$ cat src/rtl/io_inbuf_arbiter.sv
// Round-robin arbiter sharing the UART input buffer pop port among NREQ byte consumers.
// One byte per grant with a registered grant pulse; flush drains the buffer without delivery.
module io_inbuf_arbiter #(
  parameter int NREQ = 2
) (
  input  logic            clk,
  input  logic            rst,
  input  logic [NREQ-1:0] req,
  output logic [NREQ-1:0] gnt,
  output logic [7:0]      rdata,
  input  logic            flush,
  output logic            busy,
  output logic [15:0]     pop_count,
  input  logic [7:0]      buf_data,
  input  logic            buf_empty,
  output logic            buf_pop
);

  localparam int LW = (NREQ > 1) ? $clog2(NREQ) : 1;

  typedef enum logic [1:0] {IDLE, SETTLE, FLUSH} state_e;

  state_e          state_q, state_d;
  logic [NREQ-1:0] gnt_q, gnt_d;
  logic [7:0]      rdata_q, rdata_d;
  logic            buf_pop_q, buf_pop_d;
  logic            busy_q, busy_d;
  logic [15:0]     pop_count_q, pop_count_d;
  logic [LW-1:0]   last_q, last_d;

  logic [LW-1:0]   win;
  logic            win_vld;
  logic [LW:0]     scan_idx;

  // Scan from farthest to nearest so the first requester after last overrides.
  always_comb begin
    win      = '0;
    win_vld  = 1'b0;
    scan_idx = '0;
    for (int k = NREQ; k >= 1; k--) begin
      scan_idx = {1'b0, last_q} + (LW+1)'(k);
      if (scan_idx >= (LW+1)'(NREQ)) scan_idx = scan_idx - (LW+1)'(NREQ);
      if (req[scan_idx[LW-1:0]]) begin
        win     = scan_idx[LW-1:0];
        win_vld = 1'b1;
      end
    end
  end

  always_comb begin
    state_d     = state_q;
    gnt_d       = '0;
    rdata_d     = rdata_q;
    buf_pop_d   = 1'b0;
    pop_count_d = pop_count_q;
    last_d      = last_q;
    case (state_q)
      IDLE: begin
        if (flush) begin
          state_d = FLUSH;
        end else if (win_vld && !buf_empty) begin
          gnt_d[win]  = 1'b1;
          rdata_d     = buf_data;
          buf_pop_d   = 1'b1;
          pop_count_d = pop_count_q + 16'd1;
          last_d      = win;
          state_d     = SETTLE;
        end
      end
      SETTLE: state_d = IDLE;
      FLUSH: begin
        // Pop only on alternate cycles so buf_empty reflects the previous pop.
        if (!buf_pop_q) begin
          if (!buf_empty) begin
            buf_pop_d   = 1'b1;
            pop_count_d = pop_count_q + 16'd1;
          end else begin
            state_d = IDLE;
          end
        end
      end
      default: state_d = IDLE;
    endcase
    busy_d = (state_d != IDLE);
  end

  always_ff @(posedge clk or posedge rst) begin
    if (rst) begin
      state_q     <= IDLE;
      gnt_q       <= '0;
      rdata_q     <= '0;
      buf_pop_q   <= 1'b0;
      busy_q      <= 1'b0;
      pop_count_q <= '0;
      last_q      <= LW'(NREQ - 1);
    end else begin
      state_q     <= state_d;
      gnt_q       <= gnt_d;
      rdata_q     <= rdata_d;
      buf_pop_q   <= buf_pop_d;
      busy_q      <= busy_d;
      pop_count_q <= pop_count_d;
      last_q      <= last_d;
    end
  end

  assign gnt       = gnt_q;
  assign rdata     = rdata_q;
  assign buf_pop   = buf_pop_q;
  assign busy      = busy_q;
  assign pop_count = pop_count_q;

endmodule

$ cat config.mk
export PLATFORM = asap7
export DESIGN_NAME = io_inbuf_arbiter
export DESIGN_NICKNAME = d
export VERILOG_FILES = /design/src/rtl/io_inbuf_arbiter.sv
export SDC_FILE = /design/constraint.sdc
export NUM_CORES = 1
export LEC_CHECK = 0
export ABC_AREA = 0
export BUFFER_PORTS_ARGS = -buffer_cell BUFx4_ASAP7_75t_R
export CORE_MARGIN = 1.5
export CORE_UTILIZATION = 58
export CORNER = TC
export DETAILED_ROUTE_END_ITERATION = 12
export PLACE_DENSITY = 0.94
export SLEW_MARGIN = 25
export SYNTH_ARGS = -nofsm -noshare
export SYNTH_HDL_FRONTEND = slang
export SYNTH_SLANG_ARGS = --single-unit
$ cat constraint.sdc
# times in ps, capacitances in fF
create_clock -name clk -period 720 [get_ports clk]
set_clock_uncertainty 20 [all_clocks]
set_input_delay 108 -clock clk [delete_from_list [all_inputs] [get_ports clk]]
set_output_delay 108 -clock clk [all_outputs]
set_load 5 [all_outputs]
==> summary.txt <==
GRT
  – Total overflow reported by the global router: 0
  – Largest net degree at the start of global routing: 32
  – M4 capacity usage during global routing: approximately 2.7%
  – First-pass GRT wire length: roughly 630 microns
  – Vias in the first global route: 1,387
  – Total Routing Usage GR: about 5.8%
  – M2 Use GR: 10.5%
  – GRT busiest layer: M3
  – M3 track demand over resource: 11.6%

Timing
  – Count of final max-slew check failures: 0
  – Maximum frequency from static timing analysis: 2.90 GHz
  – Hold Vio Cnt, Final: 0
  – Total of endpoints with negative setup slack in the final report: 0
  – Max-slew headroom: 59.7%
  – Actual slew at the worst max-slew pin: approximately 130 ps
  – Unrepaired setup endpoints after global routing: false
  – Tcrit/Tclk final: 47.9%
  – Aggregate negative setup slack: 0 ps
  – Min cycle time layout: approximately 350 ps

Detailed routing
  – Aggregate routed wire length: approximately 380 microns
  – Number of DRC violations after detailed-routing iteration 0: 16
  – Number of detailed-route iterations in the first pass: 2
  – DRT antenna net count: 0
  – Mean routed wirelength per cell: around 1.5 microns
  – DRC violations left: 0
  – Via density per instance: 5.63
  – Routed via count: 1,482

Placement
  – Number of port buffers: 41
  – Area after detailed placement: ~28 sq um
  – RePlAce Congestion: 0.486
  – Cell Count Post-Placement: around 260
  – HPWL after DPL: between 200 and 300 microns

Cells and area
  – Net count reported at finish: 232
  – Final cell area excluding filler cells: between 20 and 30 sq um
  – Area growth syn-to-layout: 31.5%
  – Final standard cell count with taps included and fillers excluded: between 200 and 300
  – Fraction of final layout cells with drive strength greater than 1: 42.9%
  – Diodes inserted: 0
  – Final core utilization: 80.1%

Power and ir drop
  – Highest ir drop seen on vdd: between 2000 and 3000 uV
  – Total power per unit cell area: around 9400 nW/um^2
  – Total power draw: 0.276 mW
  – Static power due to leakage: 21.4 nW

Clock tree
  – TritonCTS clock tree: built
  – Clock buffer count from CTS: 5
  – Post-CTS Setup Repair Bufs: 0
  – Buffer levels on the longest clock path: 2
  – Sinks on the clock net: 31
  – Hold buffer count at CTS: 0
  – Cell at the root of the clock tree: BUFx2_ASAP7_75t_R
  – PostCTS Resize Cnt: 0
  – Clock latency at the later pin of the worst-skew pair: 51 ps
  – H-tree depth: 2
  – Clock-pin slew reported for the worst setup and hold paths after clock tree synthesis: ~29 ps

Hold path
  – Critical hold path startpoint: last_q$_DFFE_PP1P_
  – Number of instances on the worst hold path: 1
  – Hold Path Class: reg -> reg
  – End point of the worst hold path: last_q$_DFFE_PP1P_

Floorplanning
  – Chip height: 9.20 microns
  – Core area: ~37 sq um
  – Die ar.: around 85 sq um
  – Chip Width: just over 9 microns
  – I/O pin count: 42
  – Initial Util: between 60% and 70%
  – Number of cell rows: 22

Run
  – Max cap viols: 0

Synthesis
  – Compound-cell area share of the yosys netlist: 12.7%
  – Synthesized flop and latch total: 31
  – Number of distinct library cell variants in the gate-level netlist after synthesis: 21
  – Post-synthesis adder-cell area fraction: 0%
  – Number of synthesis warnings: 1
  – Post-synthesis instance area: 22.3 sq um
  – Portion of the post-synthesis area used by sequential elements: 52.7%
  – Post-synthesis instance total: around 150
  – Fraction of synthesized cell area in xor and xnor cells: 12.1%
  – Main combinational cell family by area after synthesis: compound AO/OA/AOI/OAI gates
  – Simple-gate share of the synthesized area: 12.2%
  – Post-Synthesis Mean Instance Area: roughly 0.15 sq um

Worst setup path
  – Worst Setup Start Kind: input pin
  – Endpoint class of the critical path: register
  – Top fanout value on the critical path: 27
  – R2R cell count: 5
  – Crit Reg-Reg Startpoint: state_q[1]$_DFF_PP0_
  – CP Data Required Time: 731 ps
  – Crit Path Class: in -> reg
  – Arrival time of data at the critical path endpoint: 356 ps
  – Setup slack on the worst flop-to-flop path: about 380 ps
  – Reg2Reg Capture Point: pop_count[14]$_DFFE_PP0P_

Run status
  – Outcome: completed
-- state kept, by name, indices dropped and copies added, names as in the netlist --
register / flops
last_q: 1
gnt: 2
pop_count: 16
busy: 1
rdata: 8
state_q: 2
buf_pop: 1
-- critical path: stages --
cell and delay [ps]:
BUFx4_ASAP7_75t_R 21, NOR2x1_ASAP7_75t_R 11, OR5x1_ASAP7_75t_R 80, INVx2_ASAP7_75t_R 63, OA211x2_ASAP7_75t_R 47, XNOR2x1_ASAP7_75t_R 22
-- metal layers --
metal	wire length (microns)	part of all wire [%]	vias to the layer above
M7	0	0	-
M6	0	0	0
M5	35	9.1	0
M4	36	9.4	42
M3	194	51	109
M2	117	31	783
M1	-	-	548
-- where the power goes --
group / leakage (nW) / internal (mW) / switching, mW / total (mW)
Clock: 0.964 / 0.0180 / 0.0174 / 0.0354
Sequential: 5.74 / 0.0824 / 0.0217 / 0.104
Combinational: 14.7 / 0.0650 / 0.0713 / 0.136
Total: 21.4 / 0.165 / 0.110 / 0.276
-- cells by family (layout without fill, tap and decap cells) --
family | count (synthesis) | in the layout
buf+inv | 43 | 86
flops | 31 | 31
simple gates | 29 | 29
compound gates | 26 | 26
xor+xnor | 16 | 16
other cells | 1 | 31
-- cells in the final DEF (no fill, tap or decap), drive strengths merged --
cell | Yosys | layout
DFFASRHQN | 31 | 31
TIEHI | 1 | 31
XNOR2 | 16 | 16
AOI21 | 1 | 1
NOR3 | 1 | 1
OR3 | 3 | 3
NOR2 | 7 | 7
BUF | 6 | 48
AND4 | 1 | 1
OA21 | 14 | 14
OR2 | 10 | 10
OR4 | 3 | 3
INV | 37 | 38
OR5 | 2 | 2
OA211 | 11 | 11
AND3 | 1 | 1
AND2 | 1 | 1
-- synthesized netlist by cell type (all sizes together) --
master	count	area share [%]
INV	37	7.3
DFFASRHQN	31	53
XNOR2	16	12
OA21	14	6.4
OA211	11	5.8
OR2	10	3.9
NOR2	7	2.7
BUF	6	2.7
OR3	3	1.2
OR4	3	1.4
OR5	2	1.0
AND2	1	0.39
AND3	1	0.39
AND4	1	0.46
AOI21	1	0.52
NOR3	1	0.72
TIEHI	1	0.20
-- area by class of cell --
| type | instances | area, sq um |
|---|---|---|
| well taps | 44 | 1.28 |
| inverters | 37 | 1.65 |
| repair buffers | 41 | 4.18 |
| clock buffers | 7 | 0.744 |
| multi-input cells | 71 | 8.25 |
| clock inverters | 1 | 0.0729 |
| fillers | 166 | 7.28 |
| flip-flops and latches | 31 | 11.8 |
| tie cells | 31 | 1.36 |
-- through the flow --
stage / hold WS (ps) / setup WS [ps]
3_3_place_gp: 38.5 / 323
4_1_cts: 37.4 / 378
6_report: 37.4 / 375
5_1_grt: 38.2 / 368
2_1_floorplan: 35.9 / 411
3_5_place_dp: 38.8 / 320
-- worst max-delay path by stage --
stage | from | to | slack, ps | cells after the start
after global placement | req[1] | pop_count[12]$_DFFE_PP0P_ | 323 | 6
after global routing | req[1] | pop_count[14]$_DFFE_PP0P_ | 368 | 6
after CTS | req[1] | pop_count[14]$_DFFE_PP0P_ | 378 | 6
after floorplan | req[1] | pop_count[12]$_DFFE_PP0P_ | 411 | 6
after detailed placement | req[1] | pop_count[14]$_DFFE_PP0P_ | 320 | 6
final | req[1] | pop_count[14]$_DFFE_PP0P_ | 375 | 6
No activity file was read; power rests on OpenSTA's default activity.
